## src/rtl/piece_motion_if.sv

```systemverilog
// ============================================================================
// piece_motion_if : handshake and position signals of the piece controller
// Rev 1.0 - initial release
// ============================================================================
`default_nettype none

interface piece_motion_if #(
  parameter int BOARD_WIDTH  = 10,
  parameter int BOARD_HEIGHT = 20
);
  localparam int X_W = $clog2(BOARD_WIDTH);
  localparam int Y_W = $clog2(BOARD_HEIGHT);

  logic           game_tick;
  logic           move_left_req;
  logic           move_right_req;
  logic           soft_drop_req;
  logic           hard_drop_req;
  logic           left_collision;
  logic           right_collision;
  logic           down_collision;
  logic           spawn_ack;
  logic           lock_ack;
  logic [X_W-1:0] piece_x;
  logic [Y_W-1:0] piece_y;
  logic           no_piece;
  logic           spawn_req;
  logic           lock_req;
  logic           game_over;

  modport master (
    input  game_tick, move_left_req, move_right_req, soft_drop_req, hard_drop_req,
    input  left_collision, right_collision, down_collision, spawn_ack, lock_ack,
    output piece_x, piece_y, no_piece, spawn_req, lock_req, game_over
  );

  modport slave (
    output game_tick, move_left_req, move_right_req, soft_drop_req, hard_drop_req,
    output left_collision, right_collision, down_collision, spawn_ack, lock_ack,
    input  piece_x, piece_y, no_piece, spawn_req, lock_req, game_over
  );
endinterface

`default_nettype wire

```

## src/rtl/piece_motion_controller.sv

```systemverilog
// ============================================================================
// piece_motion_controller : falling-piece position, gravity, spawn/lock FSM
// Rev 1.0 - initial release
// ============================================================================
`default_nettype none

module piece_motion_controller #(
  parameter int BOARD_WIDTH   = 10,
  parameter int BOARD_HEIGHT  = 20,
  parameter int GRAVITY_TICKS = 30,
  parameter int SPAWN_X       = 3
) (
  input  wire               clk,
  input  wire               reset,
  piece_motion_if.master    bus
);

  localparam int X_W   = $clog2(BOARD_WIDTH);
  localparam int Y_W   = $clog2(BOARD_HEIGHT);
  localparam int CNT_W = (GRAVITY_TICKS > 1) ? $clog2(GRAVITY_TICKS) : 1;

  localparam logic [X_W-1:0]   X_MAX   = X_W'(BOARD_WIDTH - 1);
  localparam logic [Y_W-1:0]   Y_MAX   = Y_W'(BOARD_HEIGHT - 1);
  localparam logic [X_W-1:0]   X_SPAWN = X_W'(SPAWN_X);
  localparam logic [CNT_W-1:0] CNT_MAX = CNT_W'(GRAVITY_TICKS - 1);

  typedef enum logic [2:0] {
    S_SPAWN     = 3'd0,
    S_SETTLE    = 3'd1,
    S_ACTIVE    = 3'd2,
    S_HARD_DROP = 3'd3,
    S_LOCK      = 3'd4,
    S_OVER      = 3'd5
  } state_t;

  state_t           state;
  logic [X_W-1:0]   piece_x;
  logic [Y_W-1:0]   piece_y;
  logic             no_piece;
  logic             spawn_req;
  logic             lock_req;
  logic             game_over;
  logic [CNT_W-1:0] grav_cnt;
  logic             grav_pend;

  logic at_bottom;
  logic go_left;
  logic go_right;

  assign at_bottom = bus.down_collision || (piece_y == Y_MAX);
  assign go_left   = bus.move_left_req && !bus.move_right_req;
  assign go_right  = bus.move_right_req && !bus.move_left_req;

  always_ff @(posedge clk or posedge reset) begin
    if (reset) begin
      state     <= S_SPAWN;
      piece_x   <= X_SPAWN;
      piece_y   <= '0;
      no_piece  <= 1'b1;
      spawn_req <= 1'b0;
      lock_req  <= 1'b0;
      game_over <= 1'b0;
      grav_cnt  <= '0;
      grav_pend <= 1'b0;
    end else begin
      // Gravity state only lives in ACTIVE; every other state forces it to 0.
      grav_cnt  <= '0;
      grav_pend <= 1'b0;
      case (state)
        S_SPAWN: begin
          no_piece <= 1'b1;
          piece_x  <= X_SPAWN;
          piece_y  <= '0;
          if (bus.spawn_ack) begin
            state     <= S_SETTLE;
            no_piece  <= 1'b0;
            spawn_req <= 1'b0;
          end else begin
            spawn_req <= 1'b1;
          end
        end

        S_SETTLE: state <= S_ACTIVE;

        S_ACTIVE: begin
          grav_cnt  <= grav_cnt;
          grav_pend <= grav_pend;
          if (bus.game_tick) begin
            if (grav_cnt == CNT_MAX) begin
              grav_cnt  <= '0;
              grav_pend <= 1'b1;
            end else begin
              grav_cnt <= grav_cnt + CNT_W'(1);
            end
          end
          if (bus.hard_drop_req) begin
            state     <= S_HARD_DROP;
            grav_cnt  <= '0;
            grav_pend <= 1'b0;
          end else if (bus.soft_drop_req || grav_pend) begin
            // A step consumes the pending gravity and restarts the count.
            grav_cnt  <= '0;
            grav_pend <= 1'b0;
            if (at_bottom) begin
              state    <= S_LOCK;
              lock_req <= 1'b1;
            end else begin
              piece_y <= piece_y + Y_W'(1);
            end
          end else if (go_left) begin
            if (!bus.left_collision && piece_x != '0)
              piece_x <= piece_x - X_W'(1);
          end else if (go_right) begin
            if (!bus.right_collision && piece_x != X_MAX)
              piece_x <= piece_x + X_W'(1);
          end
        end

        S_HARD_DROP: begin
          if (at_bottom) begin
            state    <= S_LOCK;
            lock_req <= 1'b1;
          end else begin
            piece_y <= piece_y + Y_W'(1);
          end
        end

        S_LOCK: begin
          if (bus.lock_ack) begin
            lock_req <= 1'b0;
            no_piece <= 1'b1;
            if (piece_y == '0) begin
              state     <= S_OVER;
              game_over <= 1'b1;
            end else begin
              state   <= S_SPAWN;
              piece_x <= X_SPAWN;
              piece_y <= '0;
            end
          end
        end

        S_OVER: begin
          game_over <= 1'b1;
          no_piece  <= 1'b1;
        end

        default: state <= S_SPAWN;
      endcase
    end
  end

  assign bus.piece_x   = piece_x;
  assign bus.piece_y   = piece_y;
  assign bus.no_piece  = no_piece;
  assign bus.spawn_req = spawn_req;
  assign bus.lock_req  = lock_req;
  assign bus.game_over = game_over;

endmodule

`default_nettype wire
```

## src/flat_wrapper.sv

```systemverilog
// flat-port wrapper written by rule: the top's interface ports become plain ports
module piece_motion_controller_flat 
#(
  parameter int BOARD_WIDTH   = 10,
  parameter int BOARD_HEIGHT  = 20,
  parameter int GRAVITY_TICKS = 30,
  parameter int SPAWN_X       = 3
)
  (clk, reset, bus_game_tick, bus_move_left_req, bus_move_right_req, bus_soft_drop_req, bus_hard_drop_req, bus_left_collision, bus_right_collision, bus_down_collision, bus_spawn_ack, bus_lock_ack, bus_piece_x, bus_piece_y, bus_no_piece, bus_spawn_req, bus_lock_req, bus_game_over);
  piece_motion_if #(.BOARD_WIDTH(BOARD_WIDTH), .BOARD_HEIGHT(BOARD_HEIGHT)) bus_i ();
  input  wire clk;
  input  wire reset;
  input wire logic [$bits(bus_i.game_tick)-1:0] bus_game_tick;
  input wire logic [$bits(bus_i.move_left_req)-1:0] bus_move_left_req;
  input wire logic [$bits(bus_i.move_right_req)-1:0] bus_move_right_req;
  input wire logic [$bits(bus_i.soft_drop_req)-1:0] bus_soft_drop_req;
  input wire logic [$bits(bus_i.hard_drop_req)-1:0] bus_hard_drop_req;
  input wire logic [$bits(bus_i.left_collision)-1:0] bus_left_collision;
  input wire logic [$bits(bus_i.right_collision)-1:0] bus_right_collision;
  input wire logic [$bits(bus_i.down_collision)-1:0] bus_down_collision;
  input wire logic [$bits(bus_i.spawn_ack)-1:0] bus_spawn_ack;
  input wire logic [$bits(bus_i.lock_ack)-1:0] bus_lock_ack;
  output wire logic [$bits(bus_i.piece_x)-1:0] bus_piece_x;
  output wire logic [$bits(bus_i.piece_y)-1:0] bus_piece_y;
  output wire logic [$bits(bus_i.no_piece)-1:0] bus_no_piece;
  output wire logic [$bits(bus_i.spawn_req)-1:0] bus_spawn_req;
  output wire logic [$bits(bus_i.lock_req)-1:0] bus_lock_req;
  output wire logic [$bits(bus_i.game_over)-1:0] bus_game_over;
  assign bus_i.game_tick = bus_game_tick;
  assign bus_i.move_left_req = bus_move_left_req;
  assign bus_i.move_right_req = bus_move_right_req;
  assign bus_i.soft_drop_req = bus_soft_drop_req;
  assign bus_i.hard_drop_req = bus_hard_drop_req;
  assign bus_i.left_collision = bus_left_collision;
  assign bus_i.right_collision = bus_right_collision;
  assign bus_i.down_collision = bus_down_collision;
  assign bus_i.spawn_ack = bus_spawn_ack;
  assign bus_i.lock_ack = bus_lock_ack;
  assign bus_piece_x = bus_i.piece_x;
  assign bus_piece_y = bus_i.piece_y;
  assign bus_no_piece = bus_i.no_piece;
  assign bus_spawn_req = bus_i.spawn_req;
  assign bus_lock_req = bus_i.lock_req;
  assign bus_game_over = bus_i.game_over;
  piece_motion_controller #(.BOARD_WIDTH(BOARD_WIDTH), .BOARD_HEIGHT(BOARD_HEIGHT), .GRAVITY_TICKS(GRAVITY_TICKS), .SPAWN_X(SPAWN_X)) u_core (.clk(clk), .reset(reset), .bus(bus_i));
endmodule
```

## config.mk

```make
export PLATFORM = asap7
export DESIGN_NAME = piece_motion_controller_flat
export DESIGN_NICKNAME = d
export VERILOG_FILES = /design/src/rtl/piece_motion_if.sv /design/src/rtl/piece_motion_controller.sv /design/src/flat_wrapper.sv
export SDC_FILE = /design/constraint.sdc
export NUM_CORES = 1
export LEC_CHECK = 0
export BUFFER_PORTS_ARGS = -buffer_cell BUFx4_ASAP7_75t_R
export CORE_MARGIN = 0.75
export CORE_UTILIZATION = 59
export CORNER = WC
export CTS_BUF_LIST = BUFx2_ASAP7_75t_R
export CTS_CLUSTER_DIAMETER = 50
export DETAILED_ROUTE_END_ITERATION = 16
export PLACE_DENSITY = 0.83
export SYNTH_ARGS = -nofsm -noshare
export SYNTH_HDL_FRONTEND = slang
export SYNTH_SLANG_ARGS = --single-unit
```

## constraint.sdc

```tcl
# times in ps, capacitances in fF
create_clock -name clk -period 470 [get_ports clk]
set_input_delay 23.5 -clock clk [delete_from_list [all_inputs] [get_ports clk]]
set_output_delay 23.5 -clock clk [all_outputs]
set_load 1 [all_outputs]
```

After elaboration in Yosys (flattened, before gate mapping)
Index checks and enable logic that the tools add are counted.
{"block": "totals", "output_inout_bits": 13, "register_bits": 22}
{"block": "op_classes", "n_addsub": 4, "reduce_logical": 25, "eq_ne": 21, "bitwise": 1, "muxes": 43}
{"cell": "$mux W5", "count": 10}
{"cell": "$mux W4", "count": 8}
{"cell": "$pmux W5 S4", "count": 1}
{"cell": "$mux W3", "count": 6}
{"cell": "$pmux W3 S6", "count": 1}
{"cell": "$mux W1", "count": 13}
{"cell": "$pmux W4 S3", "count": 1}
{"cell": "$add A5 B1 Y5 const B", "count": 2}
{"cell": "$eq A5 B5 Y1 const B", "count": 2}
{"cell": "$ne A2 B2 Y1 const B", "count": 5}
{"cell": "$reduce_bool A3 Y1", "count": 3}
{"cell": "$reduce_and A4 Y1", "count": 2}
{"cell": "$reduce_and A8 Y1", "count": 1}
{"cell": "$reduce_bool A4 Y1", "count": 2}
{"cell": "$eq A3 B2 Y1 const B", "count": 2}
{"cell": "$eq A3 B3 Y1 const B", "count": 2}
{"cell": "$ne A3 B1 Y1 const B", "count": 2}
{"cell": "$pmux W1 S3", "count": 2}
{"cell": "$logic_not A5 Y1", "count": 1}
{"cell": "$reduce_and A5 Y1", "count": 1}
{"cell": "$add A4 B1 Y4 const B", "count": 1}
{"cell": "$logic_and A1 B1 Y1", "count": 4}
{"cell": "$logic_not A1 Y1", "count": 4}
{"cell": "$ne A2 B1 Y1 const B", "count": 2}
{"cell": "other kinds (14)", "count": 16}

Logic depth before layout (Yosys ltp)
Gate-level depths: netlist of run 1.
{"block": "depth", "depth_word": 8, "mapped_depth": 8, "depth_no_buf": 8}

Worst setup path after synthesis of run 1
Ideal clock, no wire load.
{"block": "synth_timing", "kind": "register to register", "startpoint": "register u_core.state[0]", "endpoint": "register u_core.grav_cnt[4]", "slack_ps": 47.3, "t_arrival_ps": 389.5, "path_stages_with_launch": 8, "synth_period_minus_slack_ps": 422.7, "path_cell_list": "DFFASRHQNx1 BUFx6f NAND2x2 OR5x1 OA211x2 NAND3x2 XOR2x1 AND2x4"}
{"block": "synth_between", "elab_chain_len": 2, "elab_cells_between_ends": 3}
{"item": "start, declared", "line": "piece_motion_controller.sv:36", "rtl": "state_t state;"}
{"item": "start signal, assigned", "line": "piece_motion_controller.sv:56", "rtl": "state <= S_SPAWN;"}
{"item": "start signal, assigned", "line": "piece_motion_controller.sv:75", "rtl": "state <= S_SETTLE;"}
{"item": "start signal, assigned", "line": "piece_motion_controller.sv:83", "rtl": "S_SETTLE: state <= S_ACTIVE;"}
{"item": "$eq A3 B2 Y1 (*)", "line": "piece_motion_controller.sv:69", "rtl": "case (state)"}
{"item": "$ne A4 B3 Y1 (no source line) / $mux W5 (equally long branches)"}
{"item": "end signal, assigned", "line": "piece_motion_controller.sv:86", "rtl": "grav_cnt <= grav_cnt;"}
{"item": "end signal, assigned", "line": "piece_motion_controller.sv:93", "rtl": "grav_cnt <= grav_cnt + CNT_W'(1);"}
{"item": "end, declared", "line": "piece_motion_controller.sv:43", "rtl": "logic [CNT_W-1:0] grav_cnt;"}
Every way passes the cells marked *; elsewhere a longest branch is shown, timed or not.
A chain may end at the register's enable or synchronous reset.

Worst setup path in the final report of run 1
{"block": "layout_timing", "startpoint": "register u_core.state[2]", "endpoint": "register u_core.piece_x[0] (netlist: u_core.bus.piece_x[0])"}
{"block": "layout_between", "elab_chain_len": 3, "elab_cells_between_ends": 13}
{"item": "$eq A3 B2 Y1, or another cell as far along", "line": "piece_motion_controller.sv:69"}
{"item": "$ne A3 B1 Y1 (no source line), or another cell as far along"}
{"item": "$reduce_and A8 Y1 (no source line)"}
{"item": "end signal, assigned", "line": "piece_motion_controller.sv:112", "rtl": "piece_x <= piece_x - X_W'(1);"}
{"item": "end signal, assigned", "line": "piece_motion_controller.sv:115", "rtl": "piece_x <= piece_x + X_W'(1);"}
{"item": "end, declared", "line": "piece_motion_controller.sv:37", "rtl": "logic [X_W-1:0] piece_x;"}
Several ways; a longest one is shown, not always the timed one.

==> reports/qor.yml, run 1 <==
layout:
  final_cell_mix: "30 x INVx1, 24 x BUFx4, 22 x DFFASRHQNx1, 22 x TIEHIx1, 16 x AO21x1"
  multi_input_area_um2: 11.5
  ff_latch_area_um2: 8.34
  insertedDiodeCount: 0
  final_cells: 264
  final_core_util: 0.748
  nNetsFinal: 234
  final_common_cell: "INVx1"
  final_area_um2: 26.9
  syn2layout_area_growth_pct: 23.7
  nFillCells: 181
  drive_above_1_share: 0.318
synthesis:
  synth_ff_type: "DFFASRHQNx1"
  yosys_warnings: 1
  ys_ff_latch: 22
  synth-seq-area-share: 0.384
  netlist_instances: 167
  synth_area_per_cell_um2: 0.130
  yosys.cell_types.count: 35
  async_flop_share: 1.00
  synth.cell_area_um2: 21.7
critical_path:
  slowest_delay_ps: 117
  critPathArrivalTime_ps: 484
  slowest_stage: "DFFASRHQNx1"
  critical_path.max_fanout: 10
  crit_type: "reg2reg"
  crit_path_start_kind: "flip-flop"
  crit_top_cell: "AO21x1"
  crit_chain: "BUFx2, INVx2, AND4x1, AO21x1, AO21x1, OA21x2"
  crit_path_end_kind: "flip-flop"
  worstPathRequired_ps: 517
global_routing:
  gr-total-overflow: 0
  grt_usage: 0.0938
  grt_max_degree: 17
  grt_pass1_vias: 1598
  grt_pass1_wl_um: 693
clock_tree:
  clock_path_buffers: 2
  clk_pin_slew_worst_paths_ps: 60
  cts_root_buf: "BUFx2"
  cts_tree: "done"
  numCtsBuffers: 3
  cts_sinks: 22
  htree_levels: 1
  clk_latency_ps: 72
sta:
  setup_viol: 0
  min_period_ps: 437
  max_freq_ghz: 2.29
  hold_ws_ps: 6.31
  slew_headroom: 0.663
  finalHoldViolCount: 0
  period_share: 0.930
  skew_ps: 7.01
  slew_viol_final: 0
  rsz0062_at_grt: "false"
  worstMarginPinSlew_ps: 108
  tns_ps: 0
floorplanning:
  start_util: 0.605
  die_x_um: 7.57
  die_y_um: 7.57
  ioPinCount: 25
  coreArea_um2: 35.9
  die_area_um2: 57.3
  row_count: 22
route:
  first_pass_iters: 2
  m4WireLength_um: 36
  vias: 1646
  drt-vias-per-instance: 6.23
  antenna_left: 0
  top_layer: "M5"
  routed_wl_um: 396
  wl_m2_um: 133
  wire_per_inst_um: 1.50
  drtIter0Drc: 34
  wl_m3_um: 215
  drc: 0
power_and_ir_drop:
  p_leak_nw: 272
  ir_worst_vdd_uv: 2370
  power_density_nw_per_um2: 8530
place:
  dpl_cell_area_um2: 26.2
  dp.cells: 255
  io_buffers: 24
  place_congestion: 0.534
  dp_hpwl_um: 324
min_path:
  worstHoldPathType: "in2reg"
status:
  status: "completed"
run:
  maxCapViolCount: 0
==> worst paths after layout <==
kind	cells after the start	to	slack (ps)	start
worst max-delay path	6	u_core.bus.piece_x[0]	33	u_core.state[2]
worst min-delay path	4	u_core.bus.spawn_req	6	bus_spawn_ack
worst max register to register	6	u_core.bus.piece_x[0]	33	u_core.state[2]
worst min register to register	1	u_core.grav_pend	84	u_core.grav_pend
max in group asynchronous	5	u_core.bus.piece_y[0]	318	reset
min in group asynchronous	4	u_core.bus.piece_x[2]	24	reset
==> sequential cells by signal (all words and copies together) (netlist names) <==
name,flops
u_core.bus.game_over,1
u_core.bus.lock_req,1
u_core.bus.no_piece,1
u_core.bus.piece_x,4
u_core.bus.piece_y,5
u_core.bus.spawn_req,1
u_core.grav_cnt,5
u_core.grav_pend,1
u_core.state,3
==> cell usage after synthesis, types with 2 or more instances <==
cell type     n  area [um^2]
AND3x1        6        0.525
INVx1        30         1.31
OR5x1         2        0.233
OAI21x1       5        0.583
OR2x2         6        0.525
XNOR2x2       3        0.481
AND4x1        5        0.510
AND2x2        9        0.787
NOR2x1        4        0.350
AOI21x1       5        0.583
NAND2x1      14         1.22
AO21x1       16         1.40
OA211x2       3        0.350
OA21x2        5        0.510
OAI22x1       3        0.437
BUFx2         3        0.219
DFFASRHQNx1  22         8.34
AO32x1        2        0.233
OR3x1         7        0.612
AND5x1        2        0.233
==> layout make-up <==
class / count / area share
multi-input combinational: 108 / 0.429
sequential: 22 / 0.310
timing repair buffer: 33 / 0.116
inverter: 31 / 0.0510
tap: 44 / 0.0477
tie: 22 / 0.0358
clock buffer: 3 / 0.00814
clock inverter: 1 / 0.00271
==> stage by stage <==
step           worst slack [ps]  total power (W)
3_3_place_gp               50.8         0.000207
6_report                   32.8         0.000229
4_1_cts                    37.2         0.000229
2_1_floorplan              47.3         0.000182
5_1_grt                    23.3         0.000240
3_5_place_dp               43.9         0.000209
==> where the power goes <==
part	switching [W]	total [W]	internal, W
clock network	0.0000136	0.0000195	0.00000594
registers	0.0000132	0.0000664	0.0000531
logic	0.0000743	0.000143	0.0000688
==> worst max-delay path, delay by kind of cell, from the launching register on <==
family	cells	cell delay, ps
AO/OA/AOI/OAI	3	138
buffers and inverters	2	94
flip-flops	1	117
AND/OR/NAND/NOR	1	62
==> layer usage <==
| metal | vias up | global-route usage |
|---|---|---|
| M5 | 0 | 0.0345 |
| M2 | 899 | 0.201 |
| M3 | 95 | 0.200 |
| M1 | 638 | - |
| M4 | 14 | 0.0203 |
| M6 | 0 | 0 |
| M7 | - | 0 |
==> timing repair <==
action | CTS | global route
gates resized for setup | 0 | 0
hold endpoints to repair | 10 | 0
hold buffers | 5 | 0
endpoints found under the setup margin | 0 | 0
setup buffers | 0 | 0
==> cells by family (layout without fill, tap and decap cells) <==
family | Yosys count | count (layout) | synth area share
AO/OA/AOI/OAI | 42 | 42 | 0.216
XOR/XNOR | 4 | 4 | 0.0302
adder cells (fa/ha/maj) | 1 | 1 | 0.00940
buffers and inverters | 36 | 68 | 0.0839
flip-flops | 22 | 22 | 0.384
other | 1 | 22 | 0.00201
AND/OR/NAND/NOR | 61 | 61 | 0.274
No activity file was read; power rests on OpenSTA's default activity.
==> inputs of run 2 (changes only) <==
Settings changed: CORE_UTILIZATION 59 to 53, PLACE_DENSITY 0.83 to 0.79.
Clock period 470 ps to 366 ps, I/O delays scaled along.
==> run 2 against run 1 <==
The run now ends with negative setup slack unresolved. Register-to-register slack worse by 65 ps. Sequential share of layout area decreased by 3.0 points. Setup slack lost 65 ps. Non-clock buffer count up 32.
==> reports/qor.yml, run 2 (synthesis gave the netlist of run 1 again) <==
critical_path:
  critical_path.max_fanout: 3  # was 10
  crit_path_end_kind: "flip-flop"  # unchanged
  rrSetupSlack_ps: -32  # was 33 ps
  r2r_cells: 6  # unchanged
  critPathArrivalTime_ps: 442  # was 484 ps
  crit_type: "reg2reg"  # unchanged
  worstPathRequired_ps: 410  # was 517 ps
  crit_path_start_kind: "flip-flop"  # unchanged
clock_tree:
  clk_pin_slew_worst_paths_ps: 55  # was 60 ps
  cts_tree: "done"  # unchanged
  cts_sinks: 22  # unchanged
  htree_levels: 1  # unchanged
  clock_path_buffers: 2  # unchanged
  numCtsBuffers: 3  # unchanged
  cts_root_buf: "BUFx2"  # unchanged
  clk_latency_ps: 69  # was 72 ps
layout:
  final_common_cell: "BUFx2"  # was INVx1
  multi_input_area_um2: 11.9  # was 11.5 um^2
  syn2layout_area_growth_pct: 37.1  # was 23.7%
  final_core_util: 0.753  # was 0.748
  ff_latch_area_um2: 8.34  # unchanged
  final_area_um2: 29.8  # was 26.9 um^2
  final_cell_mix: "36 x BUFx2, 28 x INVx1, 24 x BUFx4"  # was 30 x INVx1, 24 x BUFx4, 22 x DFFASRHQNx1, 22 x TIEHIx1, 16 x AO21x1
  top_regs: "u_core.bus.piece_y (5), u_core.grav_cnt (5), u_core.bus.piece_x (4)"  # unchanged
  nFillCells: 226  # was 181
  nNetsFinal: 266  # was 234
  insertedDiodeCount: 0  # unchanged
  drive_above_1_share: 0.422  # was 0.318
power_and_ir_drop:
  p_leak_nw: 328  # was 272 nW
  pwr-share-clk: 0.067  # was 0.085
  power_density_nw_per_um2: 11200  # was 8530 nW/um^2
  intPower_w: 0.000194  # was 0.000128 W
  p_seq_frac: 0.244  # was 0.290
  combPwrFrac: 0.689  # was 0.625
  ir_worst_vdd_uv: 4920  # was 2370 uV
  p_sw_w: 0.000140  # was 0.000101 W
  p_total_w: 0.000334  # was 0.000229 W
  switching_share: 0.419  # was 0.441
min_path:
  min_path_cells: 4  # unchanged
  worstHoldPathType: "in2reg"  # unchanged
sta:
  worstMarginPinSlew_ps: 171  # was 108 ps
  period_share: 1.09  # was 0.930
  skew_ps: 6.17  # was 7.01 ps
  finalHoldViolCount: 0  # unchanged
  slew_headroom: 0.465  # was 0.663
  rsz0062_at_grt: "true"  # was false
  slew_viol_final: 0  # unchanged
  min_period_ps: 398  # was 437 ps
  setup_viol: 11  # was 0
  max_freq_ghz: 2.51  # was 2.29 GHz
  layout_setup_ws_ps: -32.5  # was 32.8 ps
floorplanning:
  row_count: 23  # was 22
  die_x_um: 7.90  # was 7.57 um
  ioPinCount: 25  # unchanged
  die_area_um2: 62.4  # was 57.3 um^2
  start_util: 0.549  # was 0.605
  die_y_um: 7.90  # was 7.57 um
  coreArea_um2: 39.6  # was 35.9 um^2
global_routing:
  grt_pass1_wl_um: 752  # was 693 um
  grt_usage: 0.0960  # was 0.0938
  gr-total-overflow: 0  # unchanged
  grt_pass1_vias: 1750  # was 1,598
  grt_max_degree: 13  # was 17
status:
  violations: "negative setup slack"
  status: "complete, but fails checks"  # was completed
place:
  place_congestion: 0.552  # was 0.534
  pre_cts_ws_ps: -24.8  # was 43.9 ps
  dp_hpwl_um: 345  # was 324 um
  io_buffers: 24  # unchanged
  dpl_cell_area_um2: 28.4  # was 26.2 um^2
route:
  wl_m3_um: 237  # was 215 um
  vias: 1786  # was 1,646
  wl_m2_um: 149  # was 133 um
  drt-vias-per-instance: 6.01  # was 6.23
  first_pass_iters: 3  # was 2
  wire_per_inst_um: 1.49  # was 1.50 um
  routed_wl_um: 442  # was 396 um
  antenna_left: 0  # unchanged
  m4WireLength_um: 42  # was 36 um
  drc: 0  # unchanged
  drtIter0Drc: 33  # was 34
run:
  maxCapViolCount: 0  # unchanged
[run 2: cell count changes in the layout (fill, tap and decap cells not counted), moves of 2 or more]
cell,previous run,this run
BUFx3,0,7
INVx1,30,28
AND2x4,1,3
AND2x2,9,7
BUFx2,12,36
[run 2: power by group through the flow]
stage / logic (W) / clock network, W / registers, W
detailed placement: 0.000216 / 0 / 0.0000827
CTS: 0.000226 / 0.0000227 / 0.0000814
global route: 0.000242 / 0.0000250 / 0.0000825
global placement: 0.000212 / 0 / 0.0000821
floorplan: 0.000153 / 0 / 0.0000857
finish: 0.000230 / 0.0000224 / 0.0000814
[run 2: worst max-delay path, stage by stage (launching register included)]
cell	delay [ps]
DFFASRHQNx1	110
NAND2x2	20
OR5x1	76
OA211x2	66
NAND3x2	29
XOR2x1	40
AND2x4	31
[run 2: area by class of cell]
cell class,instances,area share
inverters,31,0.0480
clock buffers,3,0.00734
tie cells,22,0.0323
flip-flops and latches,22,0.280
repair buffers,65,0.188
well taps,46,0.0450
multi-input cells,108,0.399
[run 2: per-layer routing]
layer | vias up | global-route usage | part of all wire
M1 | 701 | - | -
M2 | 958 | 0.199 | 0.34
M3 | 107 | 0.220 | 0.54
M4 | 20 | 0.0250 | 0.095
M5 | 0 | 0.0183 | 0.027
M6 | 0 | 0 | 0
M7 | - | 0 | 0
[run 2: final timing paths]
kind | from | end
max | u_core.state[2] | u_core.grav_cnt[4]
min | bus_spawn_ack | u_core.bus.spawn_req
max reg2reg | u_core.state[2] | u_core.grav_cnt[4]
min reg2reg | u_core.bus.lock_req | u_core.bus.lock_req
max in group asynchronous | reset | u_core.state[0]
min in group asynchronous | reset | u_core.bus.piece_y[1]
[run 2: stage by stage]
| stage | hold WS, ps | cells | TNS (ps) |
|---|---|---|---|
| after floorplan | 31.1 | 188 | -231 |
| after global placement | 67.8 | 283 | -84.8 |
| after detailed placement | 67.4 | 283 | -141 |
| after CTS | 4.75 | 295 | -144 |
| after global routing | 0.537 | 297 | -309 |
| final | 5.45 | 297 | -178 |
[run 2: repair_timing]
action / CTS / global route
setup buffers: 6 / 2
hold buffers: 3 / 0
endpoints found under the hold margin: 10 / 0
pin swaps: 7 / 4
gates resized for setup: 4 / 2
setup endpoints to repair: 11 / 15
==> inputs of run 3 (changes only) <==
Settings changed: CELL_PAD_IN_SITES_DETAIL_PLACEMENT set to 1, CELL_PAD_IN_SITES_GLOBAL_PLACEMENT set to 1, CORE_UTILIZATION 53 to 50, PLACE_DENSITY 0.79 to not set, PLACE_DENSITY_LB_ADDON set to 0.1, SLEW_MARGIN set to 30.
Clock period 366 ps to 500 ps, I/O delays scaled along.
==> run 3 against run 2 <==
The flow now finishes without violations. Cell area down 9.3%. Global-route usage down 0.76 points. Core utilization down 12 points.
==> reports/qor.yml, run 3 (synthesis gave the netlist of run 1 again) <==
status:
  status: "completed"  # was complete, but fails checks
min_path:
  hold_start: "bus_spawn_ack"  # unchanged
  min_path_cells: 4  # unchanged
  worstHoldPathType: "in2reg"  # unchanged
  whs_endpoint: "u_core.bus.spawn_req"  # unchanged
clock_tree:
  cts_tree: "done"  # unchanged
  postCtsSetupBuffers: 0  # was 6
  cts_root_buf: "BUFx2"  # unchanged
  clk_latency_ps: 73  # was 69 ps
  htree_levels: 1  # unchanged
  clk_pin_slew_worst_paths_ps: 58  # was 55 ps
  cts_sinks: 22  # unchanged
  numCtsBuffers: 3  # unchanged
  clock_path_buffers: 2  # unchanged
critical_path:
  critical_path.max_fanout: 10  # was 3
  crit_path_start_kind: "flip-flop"  # unchanged
  critPathArrivalTime_ps: 486  # was 442 ps
  crit_path_end_kind: "flip-flop"  # unchanged
  reg2reg_from: "u_core.state[2]"  # unchanged
  rrSetupSlack_ps: 59  # was -32 ps
  crit_type: "reg2reg"  # unchanged
  regToRegEndpoint: "u_core.bus.piece_y[1]"  # was u_core.grav_cnt[4]
  worstPathRequired_ps: 545  # was 410 ps
  r2r_cells: 7  # was 6
sta:
  slew_viol_final: 0  # unchanged
  setup_viol: 0  # was 11
  finalHoldViolCount: 0  # unchanged
  max_freq_ghz: 2.27  # was 2.51 GHz
  worstMarginPinSlew_ps: 113  # was 171 ps
  tns_ps: 0  # was -178 ps
  skew_ps: 8.78  # was 6.17 ps
  period_share: 0.882  # was 1.09
  min_period_ps: 441  # was 398 ps
  rsz0062_at_grt: "false"  # was true
  slew_headroom: 0.646  # was 0.465
global_routing:
  grt_usage: 0.0884  # was 0.0960
  grt_pass1_wl_um: 749  # was 752 um
  grt_pass1_vias: 1660  # was 1,750
  gr-total-overflow: 0  # unchanged
  grt_max_degree: 16  # was 13
power_and_ir_drop:
  p_total_w: 0.000216  # was 0.000334 W
  power_density_nw_per_um2: 8010  # was 11,200 nW/um^2
  ir_worst_vdd_uv: 2120  # was 4920 uV
  p_leak_nw: 272  # was 328 nW
layout:
  insertedDiodeCount: 0  # unchanged
  syn2layout_area_growth_pct: 24.3  # was 37.1%
  final_common_cell: "INVx1"  # was BUFx2
  top_regs: "u_core.bus.piece_y (5), u_core.grav_cnt (5), u_core.bus.piece_x (4)"  # unchanged
  nNetsFinal: 234  # was 266
  drive_above_1_share: 0.323  # was 0.422
  final_cell_mix: "29 x INVx1, 24 x BUFx4, 22 x DFFASRHQNx1, 22 x TIEHIx1, 16 x AO21x1"  # was 36 x BUFx2, 28 x INVx1, 24 x BUFx4
floorplanning:
  die_x_um: 8.09  # was 7.90 um
  die_y_um: 8.09  # was 7.90 um
  die_area_um2: 65.5  # was 62.4 um^2
  row_count: 24  # was 23
  start_util: 0.513  # was 0.549
  ioPinCount: 25  # unchanged
  coreArea_um2: 42.3  # was 39.6 um^2
route:
  drc: 0  # unchanged
  routed_wl_um: 449  # was 442 um
  wl_m2_um: 164  # was 149 um
  first_pass_iters: 2  # was 3
  antenna_left: 0  # unchanged
  m4WireLength_um: 25  # was 42 um
  wl_m3_um: 249  # was 237 um
  vias: 1651  # was 1,786
  drtIter0Drc: 11  # was 33
  wire_per_inst_um: 1.68  # was 1.49 um
  drt-vias-per-instance: 6.16  # was 6.01
place:
  dp_hpwl_um: 361  # was 345 um
  place_congestion: 0.562  # was 0.552
  io_buffers: 24  # unchanged
run:
  maxCapViolCount: 0  # unchanged
-- run 3: cell type report --
cell class | instances | area [um^2]
repair buffers | 33 | 3.11
flip-flops and latches | 22 | 8.34
tie cells | 22 | 0.962
multi-input cells | 108 | 11.5
clock inverters | 1 | 0.0729
fillers | 349 | 15.3
clock buffers | 3 | 0.219
well taps | 48 | 1.40
inverters | 31 | 1.39
-- run 3: routing by layer --
layer,part of all wire,up-vias,track usage
M7,0,-,0
M6,0,0,0
M5,0.022,0,0.0244
M4,0.056,14,0.0175
M3,0.55,67,0.195
M2,0.37,932,0.188
M1,-,638,-
-- run 3: critical path, stage by stage, from the launching register on --
cell	delay [ps]
DFFASRHQNx1	116
BUFx2	61
INVx2	36
OR3x1	31
AO21x1	27
AND4x2	70
NAND2x1	44
OAI21x1	28
-- run 3: how the worst max path moves through the flow --
stage                                from                     to  slack (ps)  cells after the start
after global routing      u_core.state[2]  u_core.bus.piece_y[3]          42                      7
after floorplan           u_core.state[0]     u_core.grav_cnt[4]          77                      7
after detailed placement  u_core.state[2]  u_core.bus.piece_y[1]          66                      7
after global placement    u_core.state[2]  u_core.bus.piece_y[2]          77                      7
after CTS                 u_core.state[2]  u_core.bus.piece_y[1]          60                      7
final                     u_core.state[2]  u_core.bus.piece_y[1]          59                      7
-- run 3: report_power, final --
group | switching [W] | leakage (nW) | internal (W)
registers | 0.0000127 | 48.4 | 0.0000499
clock network | 0.0000129 | 3.89 | 0.00000558
logic | 0.0000702 | 220 | 0.0000647
-- run 3: through the flow --
step           instance area, um^2  setup WS [ps]   util  instances  hold WS [ps]
2_1_floorplan                 22.6           77.3      -        188          37.8
3_3_place_gp                  26.3           76.9  0.622        259          74.7
3_5_place_dp                  26.3           66.1  0.622        259          74.6
4_1_cts                       26.8           59.7  0.634        266          6.00
5_1_grt                       27.0           41.7  0.638        268          3.39
6_report                      27.0           59.0  0.638        268          8.56
-- run 3: timing repair --
| action | CTS | global route |
|---|---|---|
| hold endpoints to repair | 4 | 14 |
| hold buffers | 3 | 2 |
| gates resized for setup | 0 | 0 |
